<file path="src/rtl/ez8_pkg.sv">
// Shared definitions for the EZ8 program loader: loader states, sync byte and header field widths.
`default_nettype none

package ez8_pkg;
  localparam logic [7:0] SYNC_BYTE = 8'hA5;
  localparam int LEN_HI_W = 4;
  localparam int LEN_W    = 12;

  typedef enum logic [3:0] {
    S_IDLE,
    S_LEN_HI,
    S_LEN_LO,
    S_DATA_HI,
    S_DATA_LO,
    S_WRITE,
    S_RST_CPU,
    S_RUN,
    S_ERROR,
    S_CHECKSUM
  } state_t;
endpackage

`default_nettype wire

</file>
<file path="src/rtl/ez8_loader.sv">
// EZ8 loader: receives a framed program over a byte stream, writes it to instruction memory, then restarts the CPU.
// Optional LOADER_CHECKSUM_EN adds a trailing XOR checksum byte and the ERROR path.
`default_nettype none

module ez8_loader
  import ez8_pkg::*;
#(
  parameter int ADDR_WIDTH   = 12,
  parameter int RESET_CYCLES = 2
) (
  input  logic                  clk,
  input  logic                  reset,
  input  logic [7:0]            rx_data,
  input  logic                  rx_valid,
  output logic                  rx_ready,
  output logic [ADDR_WIDTH-1:0] instr_writeaddr,
  output logic [15:0]           instr_writedata,
  output logic                  instr_write_en,
  output logic                  cpu_pause,
  output logic                  cpu_reset,
  output logic                  busy,
  output logic                  done,
  output logic                  error
);
  localparam int CNT_W = $clog2(RESET_CYCLES + 1);

  state_t              state, state_nxt;
  logic                ready_st;
  logic                accept;
  logic [LEN_HI_W-1:0] len_hi;
  logic [LEN_W-1:0]    len, index, len_now;
  logic [7:0]          hi, lo;
  logic [CNT_W-1:0]    rst_cnt;
  state_t              end_state;
`ifdef LOADER_CHECKSUM_EN
  logic [7:0]          csum;
  assign end_state = S_CHECKSUM;
`else
  assign end_state = S_RST_CPU;
`endif

  // Ready is gated by reset so the host sees no acceptance while reset is held.
  assign rx_ready        = ready_st & ~reset;
  assign accept          = rx_valid & rx_ready;
  assign len_now         = {len_hi, rx_data};
  assign instr_writeaddr = ADDR_WIDTH'(index);
  assign instr_writedata = {hi, lo};

  always_ff @(posedge clk or posedge reset) begin
    if (reset) state <= S_IDLE;
    else       state <= state_nxt;
  end

  always_comb begin
    state_nxt = state;
    case (state)
      S_IDLE, S_RUN, S_ERROR:
        if (accept && rx_data == SYNC_BYTE) state_nxt = S_LEN_HI;
      S_LEN_HI:  if (accept) state_nxt = S_LEN_LO;
      S_LEN_LO:  if (accept) state_nxt = (len_now == '0) ? end_state : S_DATA_HI;
      S_DATA_HI: if (accept) state_nxt = S_DATA_LO;
      S_DATA_LO: if (accept) state_nxt = S_WRITE;
      S_WRITE:   state_nxt = (index + LEN_W'(1) == len) ? end_state : S_DATA_HI;
`ifdef LOADER_CHECKSUM_EN
      S_CHECKSUM: if (accept) state_nxt = (rx_data == csum) ? S_RST_CPU : S_ERROR;
`endif
      S_RST_CPU: if (rst_cnt == CNT_W'(RESET_CYCLES - 1)) state_nxt = S_RUN;
      default:   state_nxt = S_IDLE;
    endcase
  end

  always_comb begin
    ready_st       = 1'b0;
    instr_write_en = 1'b0;
    cpu_pause      = 1'b1;
    cpu_reset      = 1'b0;
    busy           = 1'b0;
    done           = 1'b0;
    error          = 1'b0;
    case (state)
      S_IDLE:  ready_st = 1'b1;
      S_LEN_HI, S_LEN_LO, S_DATA_HI, S_DATA_LO, S_CHECKSUM: begin
        ready_st = 1'b1;
        busy     = 1'b1;
      end
      S_WRITE: begin
        instr_write_en = 1'b1;
        busy           = 1'b1;
      end
      S_RST_CPU: begin
        cpu_reset = 1'b1;
        cpu_pause = 1'b0;
        busy      = 1'b1;
      end
      S_RUN: begin
        ready_st  = 1'b1;
        cpu_pause = 1'b0;
        done      = 1'b1;
      end
      S_ERROR: begin
        ready_st = 1'b1;
`ifdef LOADER_CHECKSUM_EN
        error    = 1'b1;
`endif
      end
      default: ;
    endcase
  end

  always_ff @(posedge clk or posedge reset) begin
    if (reset) begin
      len_hi  <= '0;
      len     <= '0;
      index   <= '0;
      hi      <= '0;
      lo      <= '0;
      rst_cnt <= '0;
`ifdef LOADER_CHECKSUM_EN
      csum    <= '0;
`endif
    end else begin
      rst_cnt <= (state == S_RST_CPU) ? rst_cnt + CNT_W'(1) : '0;
      if (accept) begin
        case (state)
          S_LEN_HI:  len_hi <= rx_data[LEN_HI_W-1:0];
          S_LEN_LO: begin
            len   <= len_now;
            index <= '0;
          end
          S_DATA_HI: hi <= rx_data;
          S_DATA_LO: lo <= rx_data;
          default: ;
        endcase
`ifdef LOADER_CHECKSUM_EN
        // Checksum covers the full LEN_HI byte, LEN_LO and every data byte.
        if (state == S_LEN_HI) csum <= rx_data;
        else if (state == S_LEN_LO || state == S_DATA_HI || state == S_DATA_LO)
          csum <= csum ^ rx_data;
`endif
      end
      if (state == S_WRITE) index <= index + LEN_W'(1);
    end
  end

endmodule

`default_nettype wire

</file>
<file path="config.mk">
export PLATFORM = asap7
export DESIGN_NAME = ez8_loader
export DESIGN_NICKNAME = d
export VERILOG_FILES = /design/src/rtl/ez8_pkg.sv /design/src/rtl/ez8_loader.sv
export SDC_FILE = /design/constraint.sdc
export NUM_CORES = 1
export LEC_CHECK = 0
export ABC_AREA = 1
export ABC_CLOCK_PERIOD_IN_PS = 1434
export BUFFER_PORTS_ARGS = -buffer_cell BUFx4_ASAP7_75t_R
export CAP_MARGIN = 30
export CORE_MARGIN = 1
export CORE_UTILIZATION = 63
export CORNER = WC
export DETAILED_ROUTE_END_ITERATION = 16
export MAX_ROUTING_LAYER = M5
export PLACE_DENSITY_LB_ADDON = 0.15
export SLEW_MARGIN = 10
export SYNTH_ARGS = -nofsm -noshare
export SYNTH_HDL_FRONTEND = slang
export SYNTH_SLANG_ARGS = --single-unit
export TNS_END_PERCENT = 50
</file>
<file path="constraint.sdc">
# times in ps, capacitances in fF
create_clock -name clk -period 1434 [get_ports clk]
set_input_delay 286.8 -clock clk [delete_from_list [all_inputs] [get_ports clk]]
set_output_delay 286.8 -clock clk [all_outputs]
set_load 1 [all_outputs]
</file>
# Yosys cells after proc, flatten, opt, wreduce, memory -nomap -nowiden

Cells that the tools add are included.

Bits in registers: 50
Input bits: 11
Output and inout bits: 35
Logic and storage cells: 64

$add $sub $neg: 2
Eq/ne operators: 18
Multiplexer cells: 19
Bitwise gates (word level): 3
Reductions and logical operators: 15

Operator list:

| operator                                                         | number |
|---|---|
| 12-bit 2-to-1 mux                                                | 3 |
| 4-bit case mux with 7 select lines                               | 1 |
| 4-bit 2-to-1 mux                                                 | 6 |
| 4-bit by 3-bit == test with 1-bit output (second input constant) | 4 |
| 12-bit by 1-bit adder with 12-bit output (second input constant) | 1 |
| 12-bit == test                                                   | 1 |
| 12-bit zero test                                                 | 1 |
| 2-bit inequality test (second input constant)                    | 6 |
| 2-bit AND reduction                                              | 5 |
| 4-bit by 2-bit == test with 1-bit output (second input constant) | 2 |
| 4-bit == test (second input constant)                            | 2 |
| 8-bit == test (second input constant)                            | 1 |
| 8-bit OR reduction                                               | 1 |
| 7-bit OR reduction                                               | 1 |
| 1-bit 2-to-1 mux                                                 | 6 |
| 3-bit 2-to-1 mux                                                 | 2 |
| 6-bit AND reduction                                              | 1 |
| 4-bit by 1-bit == test with 1-bit output (second input constant) | 1 |
| 4-bit zero test                                                  | 1 |
| 2-bit nonzero test                                               | 2 |
| 3-bit OR reduction                                               | 1 |
| 2-bit by 1-bit adder with 2-bit output (second input constant)   | 1 |
| 1-bit AND                                                        | 2 |
| 2-bit by 1-bit == test with 1-bit output (second input constant) | 1 |
| other kinds (4)                                                  | 4 |

# Logic depth before layout (Yosys ltp)

Gate-level depths: netlist (run 1).

Word-level depth: 8
Mapped depth: 13
Mapped depth without buffers: 12

# Worst setup path before layout (run 1)

No wires, ideal clock.

Kind: input to output
Start point: input reset
End point: output rx_ready
Arrival time: 603.4 ps
Data required time: 1147.2 ps
Setup slack: 543.8 ps
Stages: 2
Path buffers: 0
Cell sequence: INVx1 AND2x4

Word-level cells in the longest chain between the ends: 2

Ends and longest elaborated chain:

| what               | line             | text |
|---|---|---|
| start: declaration | ez8_loader.sv:12 | `input logic reset,` |
| 1-bit NOT          | ez8_loader.sv:43 | `assign rx_ready = ready_st & ~reset;` |
| 1-bit AND          | ez8_loader.sv:43 |  |
| end: declaration   | ez8_loader.sv:15 | `output logic rx_ready,` |

Every way passes these cells.

# Worst setup path after layout (run 1)

Start point: register state[0]
End point: output instr_write_en

Word-level cells in the longest chain between the ends: 2

Ends and longest elaborated chain:

| what                                     | line             | text |
|---|---|---|
| start: declaration                       | ez8_loader.sv:27 | `state_t state, state_nxt;` |
| start signal: assignment                 | ez8_loader.sv:51 | `else state <= state_nxt;` |
| 4-bit by 3-bit == test with 1-bit output | ez8_loader.sv:80 | `case (state)` |
| 1-bit 2-to-1 mux                         | ez8_loader.sv:80 |  |
| end: declaration                         | ez8_loader.sv:18 | `output logic instr_write_en,` |

Every way passes these cells.

==> flow_metrics.py, run 1 <==
metrics = {
    "outcome": {
        "status": "finished clean",
    },
    "timing": {
        "rsz0062_at_grt": "no",
        "hold_ws_ps": 94.8,
        "fin_skew_ps": 11.2,
        "slew_violations": 0,
        "finalCritPeriodShare_pct": 53.3,
        "period_minus_slack_ps": 764,
        "worstMarginPinSlew_ps": 232,
        "setup_viol": 0,
        "final-hold-violation-count": 0,
        "slew-limit-headroom_pct": 27.4,
        "fmaxAchievable_ghz": 1.31,
        "fin_setup_tns_ps": 0,
    },
    "grt": {
        "grt_pass1_vias": 2755,
        "overflow": 0,
        "grtUsagem2_pct": 19.7,
        "grt_usage_pct": 11.0,
        "use_m3_pct": 17.3,
        "use_m4_pct": 2.16,
        "busiest_layer": "M2",
        "grt_max_degree": 35,
        "grt_pass1_wl_um": 1200,
    },
    "synth": {
        "yosysSeqAreaShare_pct": 42.1,
        "yosys.area_share.adder_pct": 0,
        "synth_compound_area_share_pct": 16.5,
        "postSynthAreaPerCell_um2": 0.132,
        "netlist_instances": 335,
        "synth_cell_types": 33,
        "synth_comb_area_leader": "simple AND/OR/NAND/NOR gates",
        "synthSimpleGateAreaFrac_pct": 25.0,
        "synth_xor_area_share_pct": 5.85,
        "yosysWarnings": 1,
        "synthesis.area_um2": 44.1,
        "yosys_register_bits": 49,
    },
    "min_path": {
        "hold_class": "reg2reg",
    },
    "finish": {
        "multiInputGateArea_um2": 20.9,
        "syn2layout_area_growth_pct": 17.3,
        "area.sequential_um2": 18.6,
        "n_fill_cell": 375,
        "antennaDiodeCount": 0,
        "drive_gt1_share_pct": 22.6,
        "fin_nets": 430,
    },
    "clocking": {
        "numCtsBuffers": 5,
        "cts-htree-levels": 2,
        "ctsHoldBuffers": 0,
        "cts_resized": 0,
        "insertion_delay_ps": 87,
        "clk_pin_slew_ps": 67,
        "root_buffer": "BUFx2",
        "cts.sinks": 49,
        "cts_setup_buffers": 0,
        "cts_tree": "done",
        "clk_path_buf_depth": 2,
    },
    "routing": {
        "firstDrtPassIters": 4,
        "via_per_inst": 6.07,
        "final_antenna_net_count": 0,
        "vias": 2914,
        "post_drt_wl_per_cell_um": 1.49,
        "initialDrtViolationCount": 49,
        "drcViolationCount": 0,
        "drt-total-wl_um": 713,
    },
    "worst_setup_path": {
        "endpoint_kind": "primary output",
        "crit_arrival_ps": 477,
        "start_kind": "flip-flop",
        "worstSetupPathType": "reg2out",
        "path_max_fanout": 16,
        "crit_required_ps": 1147,
    },
    "power": {
        "vdd_drop_max_uv": 772,
        "power_per_cell_area_mw_per_mm2": 3010,
        "p_leak_nw": 507,
    },
    "placement": {
        "gp_congestion": 0.574,
        "io_buffers": 44,
        "dp_hpwl_um": 564,
    },
    "die": {
        "initial_core_util_pct": 65.5,
        "ios": 46,
        "fp.dieW_um": 10.4,
        "core_um2": 67.4,
        "floorplan.die.height_um": 10.4,
        "design.die.area_um2": 107,
        "placement_rows": 30,
    },
    "job": {
        "timing.max_cap.violations": 0,
    },
}
==> power breakdown <==
| group | switching, mW | internal (mW) | leakage (nW) | total, mW |
|---|---|---|---|---|
| Combinational | 0.0386 | 0.0424 | 387 | 0.0814 |
| Sequential | 0.0114 | 0.0475 | 110 | 0.0590 |
| Clock | 0.0101 | 0.00522 | 10.5 | 0.0154 |
| Total | 0.0601 | 0.0951 | 507 | 0.156 |
==> flip-flops by register name, indices dropped and copies added, names as in the netlist <==
name             cells
hi                   8
state                3
instr_writeaddr     12
len                 12
lo                   8
len_hi               4
rst_cnt              2
==> worst paths after layout <==
check                                   startpoint        endpoint  slack [ps]  cells after the start
worst max register to register  instr_writeaddr[0]        state[0]         897                     12
min in group asynchronous                    reset          len[7]         225                      2
max in group asynchronous                    reset           lo[2]        1013                      3
worst max-delay path                      state[0]  instr_write_en         670                      4
worst min-delay path                     len_hi[3]         len[11]          95                      2
worst min register to register           len_hi[3]         len[11]          95                      2
==> cells by family after synthesis <==
group | count (synthesis)
buffers and inverters | 84
AND/OR/NAND/NOR | 114
flip-flops | 49
AO/OA/AOI/OAI | 70
XOR/XNOR | 16
other | 2
==> stage by stage <==
step	setup WS, ps	area (um^2)	std cells	utilization (%)	total power [mW]
after global routing	652	51.7	480	76.8	0.162
after global placement	681	51.0	472	75.8	0.140
after CTS	673	51.7	480	76.8	0.156
final	670	51.7	480	76.8	0.156
after floorplan	544	46.2	383	-	0.124
after detailed placement	681	51.0	472	75.8	0.141
==> worst max-delay path, cell delays in order (launching register included) <==
cell	delay, ps
DFFASRHQNx1	139
INVx2	47
NAND2x1	36
NOR2x1	90
BUFx4	77
==> layout by cell type (no fill, tap or decap), drive strengths merged <==
cell type / n
INV: 69
NOR2: 61
BUF: 52
DFFASRHQN: 49
TIEHI: 49
AO21: 35
NAND2: 23
XOR2: 13
AND2: 12
AOI21: 11
OAI21: 10
AO22: 8
OR4: 5
NAND3: 5
NOR3: 3
XNOR2: 3
AO32: 3
OA21: 2
OR3: 2
AND4: 1
AND5: 1
OA22: 1
AND3: 1
TIELO: 1
==> routing by layer <==
metal,share of wire (%),vias up,wire [um]
M3,50,162,354
M4,8.1,22,58
M7,0,-,0
M1,-,1145,-
M5,2.5,0,18
M2,40,1585,282
M6,0,0,0
==> cell type report <==
| type | count | area share (%) |
|---|---|---|
| Clock inverter | 2 | 0.310 |
| Sequential cell | 49 | 35.9 |
| Multi-Input combinational cell | 200 | 40.4 |
| Timing Repair Buffer | 46 | 8.96 |
| Tie cell | 50 | 4.23 |
| Tap cell | 60 | 3.38 |
| Clock buffer | 6 | 1.04 |
| Inverter | 67 | 5.78 |
==> synth_stat cells <==
cell type    number  area, um^2
DFFASRHQNx1      49        18.6
AOI21x1          11        1.28
INVx2             3       0.175
NOR2x2            3       0.437
TIELOx1           1      0.0437
AND5x1            1       0.117
BUFx6f            3       0.437
NOR2x1           58        5.07
OR3x1             2       0.175
AO32x1            3       0.350
AND2x4            1       0.146
NAND2x2           2       0.292
NOR3x1            3       0.481
OA22x2            1       0.146
AO21x1           33        2.89
OAI21x1          10        1.17
XOR2x1            1       0.175
AND4x1            1       0.102
INVx1            64        2.80
BUFx3             5       0.437
AO22x1            8        1.05
BUFx5             1       0.117
OA21x2            2       0.204
AND3x1            1      0.0875
NAND3x1           5       0.802
XNOR2x2           3       0.481
AND2x2           11       0.962
OR4x1             5       0.510
BUFx2             8       0.583
AO21x2            2       0.204
NAND2x1          21        1.84
XOR2x2           12        1.92
TIEHIx1           1      0.0437
(Power assumes the default switching activity.)
==> run 2: changes to the inputs <==
ABC_AREA = 0   (was 1)
ABC_CLOCK_PERIOD_IN_PS = 710   (was 1434)
CORE_UTILIZATION = 58   (was 63)
clock period = 710 ps   (was 1434 ps; I/O delays follow)
==> flow_metrics.py, run 2 <==
metrics = {
    "worst_setup_path": {
        "worstSetupPathType": "reg2out",
        "crit_arrival_ps": 490,
        "r2r_start": "instr_writeaddr[0]",
        "start_kind": "flip-flop",
        "endpoint_kind": "primary output",
        "reg2reg_to": "state[2]",
        "r2r_slack_ps": 147,
        "path_max_fanout": 14,
        "r2r_cells": 6,
        "crit_required_ps": 568,
    },
    "timing": {
        "period_minus_slack_ps": 632,
        "worstMarginPinSlew_ps": 260,
        "rsz0062_at_grt": "no",
        "finalCritPeriodShare_pct": 89.0,
        "slew_violations": 0,
        "fin_skew_ps": 9.92,
        "fin_setup_tns_ps": 0,
        "slew-limit-headroom_pct": 18.7,
        "worst_slack_ps": 77.9,
        "hold_ws_ps": 71.0,
        "setup_viol": 0,
        "fmaxAchievable_ghz": 1.58,
        "final-hold-violation-count": 0,
    },
    "routing": {
        "via_per_inst": 6.31,
        "drcViolationCount": 0,
        "drt-total-wl_um": 725,
        "final_antenna_net_count": 0,
        "firstDrtPassIters": 3,
        "post_drt_wl_per_cell_um": 1.63,
        "initialDrtViolationCount": 56,
        "vias": 2809,
    },
    "synth": {
        "yosys.area.top_type": "DFFASRHQNx1",
        "synth_top_area_share_pct": 44.4,
        "synth_common_cells": "DFFASRHQNx1 (49), INVx1 (44), OA21x2 (43)",
        "ys.flop_type": "DFFASRHQNx1",
        "synth-async-reset-ratio_pct": 100,
        "yosysSeqAreaShare_pct": 44.4,
        "synth_most_common_cell": "DFFASRHQNx1",
        "synthesis.area_um2": 41.8,
        "netlist_instances": 299,
        "ys_top_cells_by_area": "DFFASRHQNx1 (44%), OA21x2 (10%), NAND2x1 (8.6%)",
        "synth_cell_types": 32,
        "postSynthAreaPerCell_um2": 0.140,
        "yosys_register_bits": 49,
        "yosysWarnings": 1,
    },
    "placement": {
        "placed_area_um2": 48.9,
        "gp_congestion": 0.610,
        "dp.cells": 437,
        "dp_hpwl_um": 549,
        "pre_cts_ws_ps": 163,
        "io_buffers": 44,
    },
    "finish": {
        "n_fill_cell": 355,
        "final_util_pct": 70.3,
        "antennaDiodeCount": 0,
        "final_cell_mix": "DFFASRHQNx1 (49), TIEHIx1 (49), BUFx4 (44)",
        "drive_gt1_share_pct": 34.2,
        "area.sequential_um2": 18.6,
        "multiInputGateArea_um2": 19.6,
        "fin_nets": 393,
        "syn2layout_area_growth_pct": 18.6,
        "stdcell_count": 445,
        "post-route-cell-area_um2": 49.6,
    },
    "die": {
        "design.die.area_um2": 110,
        "floorplan.die.height_um": 10.5,
        "initial_core_util_pct": 59.3,
        "fp.dieW_um": 10.5,
        "ios": 46,
        "placement_rows": 31,
        "core_um2": 70.5,
    },
    "power": {
        "total_power_mw": 0.315,
        "vdd_drop_max_uv": 1820,
        "power_per_cell_area_mw_per_mm2": 6360,
        "p_leak_nw": 499,
    },
    "clocking": {
        "cts-htree-levels": 2,
        "ctsHoldBuffers": 0,
        "cts_setup_buffers": 0,
        "numCtsBuffers": 5,
        "insertion_delay_ps": 85,
        "clk_pin_slew_ps": 69,
        "cts_tree": "done",
        "cts_resized": 0,
        "clk_path_buf_depth": 2,
        "root_buffer": "BUFx2",
        "cts.sinks": 49,
    },
    "grt": {
        "grt_pass1_wl_um": 1170,
        "grt_max_degree": 40,
        "grt_usage_pct": 10.6,
        "grt_pass1_vias": 2535,
        "overflow": 0,
    },
    "min_path": {
        "hold_class": "in2async",
    },
    "outcome": {
        "status": "finished clean",
    },
    "job": {
        "timing.max_cap.violations": 0,
    },
}
[run 2: cell types whose count changed after synthesis, sizes merged, moves of 8 or more]
cell and change:
OA21 +41, OR3 +13, INV -23, NAND2 +18
XOR2 -9, AO21 -21, AOI21 -8, XNOR2 +15
NOR2 -59, AO22 -8, AND2 -9
[run 2: power breakdown]
part           switching [mW]  leakage [nW]  internal (mW)
clock network          0.0202          11.1         0.0114
registers              0.0269           123         0.0966
logic                  0.0627           365         0.0969
[run 2: how the worst max path moves through the flow]
stage | from | to | slack, ps | cells after the start
2_1_floorplan | reset | lo[0] | 35 | 7
3_5_place_dp | instr_writeaddr[0] | state[2] | 163 | 6
4_1_cts | state[1] | instr_write_en | 78 | 4
6_report | state[1] | instr_write_en | 78 | 4
3_3_place_gp | instr_writeaddr[0] | state[2] | 168 | 6
5_1_grt | state[1] | instr_write_en | 53 | 4
[run 2: layout make-up]
| type | count | share of cell area (%) |
|---|---|---|
| inverters | 44 | 3.91 |
| flip-flops and latches | 49 | 37.5 |
| clock buffers | 6 | 1.15 |
| well taps | 62 | 3.65 |
| tie cells | 50 | 4.41 |
| clock inverters | 2 | 0.294 |
| repair buffers | 48 | 9.64 |
| multi-input cells | 184 | 39.5 |
[run 2: worst max-delay path: stages (launching register included)]
cell and delay, ps:
DFFASRHQNx1 153, INVx1 47, OR3x1 56, INVx1 74
BUFx4 72
[run 2: logic make-up after synthesis]
group | count (synthesis) | synth area share (%)
AND/OR/NAND/NOR | 85 | 18.4
flip-flops | 49 | 44.4
buffers and inverters | 64 | 8.51
other | 2 | 0.209
XOR/XNOR | 22 | 8.55
AO/OA/AOI/OAI | 77 | 19.9
[run 2: routing by layer]
layer	track usage [%]	wire length [um]	share of wire [%]	vias up
M5	2.14	24	3.3	0
M1	-	-	-	1075
M2	18.8	285	39	1571
M7	-	0	0	-
M4	1.87	39	5.4	34
M6	-	0	0	0
M3	17.0	375	52	129
==> run 3: changes to the inputs <==
CORE_MARGIN = 0.75   (was 1)
==> flow_metrics.py, run 3 (synthesized netlist as in run 2, its figures left out) <==
metrics = {
    "outcome": {
        "status": "finished clean",
    },
    "die": {
        "design.die.area_um2": 99.8,
        "floorplan.die.height_um": 9.99,
        "core_um2": 71.0,
        "ios": 46,
        "initial_core_util_pct": 58.9,
        "fp.dieW_um": 9.99,
        "placement_rows": 31,
    },
    "worst_setup_path": {
        "path_max_fanout": 14,
        "reg2reg_to": "state[2]",
        "worstSetupPathType": "reg2out",
        "r2r_cells": 6,
        "r2r_slack_ps": 142,
        "crit_arrival_ps": 504,
        "startpoint": "state[1]",
        "endpoint_kind": "primary output",
        "r2r_start": "instr_writeaddr[0]",
        "crit_required_ps": 568,
        "cp-endpoint": "instr_write_en",
        "start_kind": "flip-flop",
    },
    "power": {
        "p_int_mw": 0.202,
        "p_leak_nw": 498,
        "p_seq_share_pct": 38.9,
        "power_per_cell_area_mw_per_mm2": 6330,
        "total_power_mw": 0.316,
        "p_sw_share_pct": 35.9,
        "clkPwrFrac_pct": 10.3,
        "combPwrFrac_pct": 50.7,
        "vdd_drop_max_uv": 1720,
        "power.switching_mw": 0.114,
    },
    "clocking": {
        "numCtsBuffers": 5,
        "root_buffer": "BUFx2",
        "ctsHoldBuffers": 0,
        "cts.sinks": 49,
        "insertion_delay_ps": 93,
        "clk_pin_slew_ps": 81,
        "cts_setup_buffers": 0,
        "cts_resized": 0,
        "cts-htree-levels": 2,
        "cts_tree": "done",
        "clk_path_buf_depth": 2,
    },
    "routing": {
        "firstDrtPassIters": 3,
        "initialDrtViolationCount": 33,
        "drt-total-wl_um": 717,
        "post_drt_wl_per_cell_um": 1.61,
        "vias": 2766,
        "drcViolationCount": 0,
        "final_antenna_net_count": 0,
        "via_per_inst": 6.22,
    },
    "finish": {
        "multiInputGateArea_um2": 19.6,
        "final_util_pct": 70.5,
        "area.sequential_um2": 18.6,
        "syn2layout_area_growth_pct": 19.6,
        "n_fill_cell": 400,
        "final_cell_mix": "DFFASRHQNx1 (49), TIEHIx1 (49), BUFx4 (44)",
        "fin_nets": 393,
        "antennaDiodeCount": 0,
        "drive_gt1_share_pct": 34.2,
    },
    "timing": {
        "slew_violations": 0,
        "fin_skew_ps": 12.7,
        "final-hold-violation-count": 0,
        "finalCritPeriodShare_pct": 90.9,
        "rsz0062_at_grt": "no",
        "fmaxAchievable_ghz": 1.55,
        "setup_viol": 0,
        "slew-limit-headroom_pct": 24.6,
        "period_minus_slack_ps": 646,
        "worstMarginPinSlew_ps": 241,
        "fin_setup_tns_ps": 0,
    },
    "placement": {
        "gp_congestion": 0.599,
        "dp_hpwl_um": 536,
        "io_buffers": 44,
    },
    "grt": {
        "grt_usage_pct": 12.2,
        "grt_pass1_wl_um": 1210,
        "grt_pass1_vias": 2646,
        "overflow": 0,
        "grt_max_degree": 38,
    },
    "min_path": {
        "hold_class": "in2async",
    },
    "job": {
        "timing.max_cap.violations": 0,
    },
}
-- run 3: power by group through the flow --
stage | sequential [mW] | combinational [mW] | clock (mW)
after floorplan | 0.117 | 0.132 | 0
after global placement | 0.125 | 0.159 | 0
after detailed placement | 0.125 | 0.160 | 0
after CTS | 0.123 | 0.161 | 0.0330
after global routing | 0.126 | 0.169 | 0.0349
final | 0.123 | 0.160 | 0.0327
-- run 3: layout make-up --
type | count | share of cell area [%]
multi-input combinational | 184 | 39.2
sequential | 49 | 37.2
timing repair buffer | 48 | 9.57
tie | 50 | 4.37
inverter | 44 | 3.88
tap | 62 | 3.62
clock inverter | 3 | 1.52
clock buffer | 5 | 0.729
-- run 3: metrics by stage --
step | cell area (um^2) | hold slack, ps | setup slack, ps | cells
4_1_cts | 50.0 | 69.4 | 66.4 | 445
6_report | 50.0 | 69.9 | 64.3 | 445
5_1_grt | 50.0 | 67.6 | 41.4 | 445
3_5_place_dp | 48.9 | 103 | 159 | 437
2_1_floorplan | 43.9 | 100 | 35.4 | 347
3_3_place_gp | 48.9 | 102 | 168 | 437
-- run 3: worst max-delay path: stages (launching register included) --
cell and delay, ps:
DFFASRHQNx1 157, INVx1 50, OR3x1 57, INVx1 74
BUFx4 72
-- run 3: worst min path at each step --
stage	slack, ps	endpoint	startpoint
2_1_floorplan	100	hi[0]	hi[0]
3_3_place_gp	102	lo[3]	lo[3]
3_5_place_dp	103	lo[3]	lo[3]
4_1_cts	69	rst_cnt[0]	reset
5_1_grt	68	rst_cnt[0]	reset
6_report	70	rst_cnt[0]	reset
-- run 3: metal layers --
layer	up-vias	track usage, %	routed length, um
M1	1077	-	-
M2	1519	22.7	266
M3	133	18.5	370
M4	37	2.18	56
M5	0	2.58	23
M6	0	-	0
M7	-	-	0
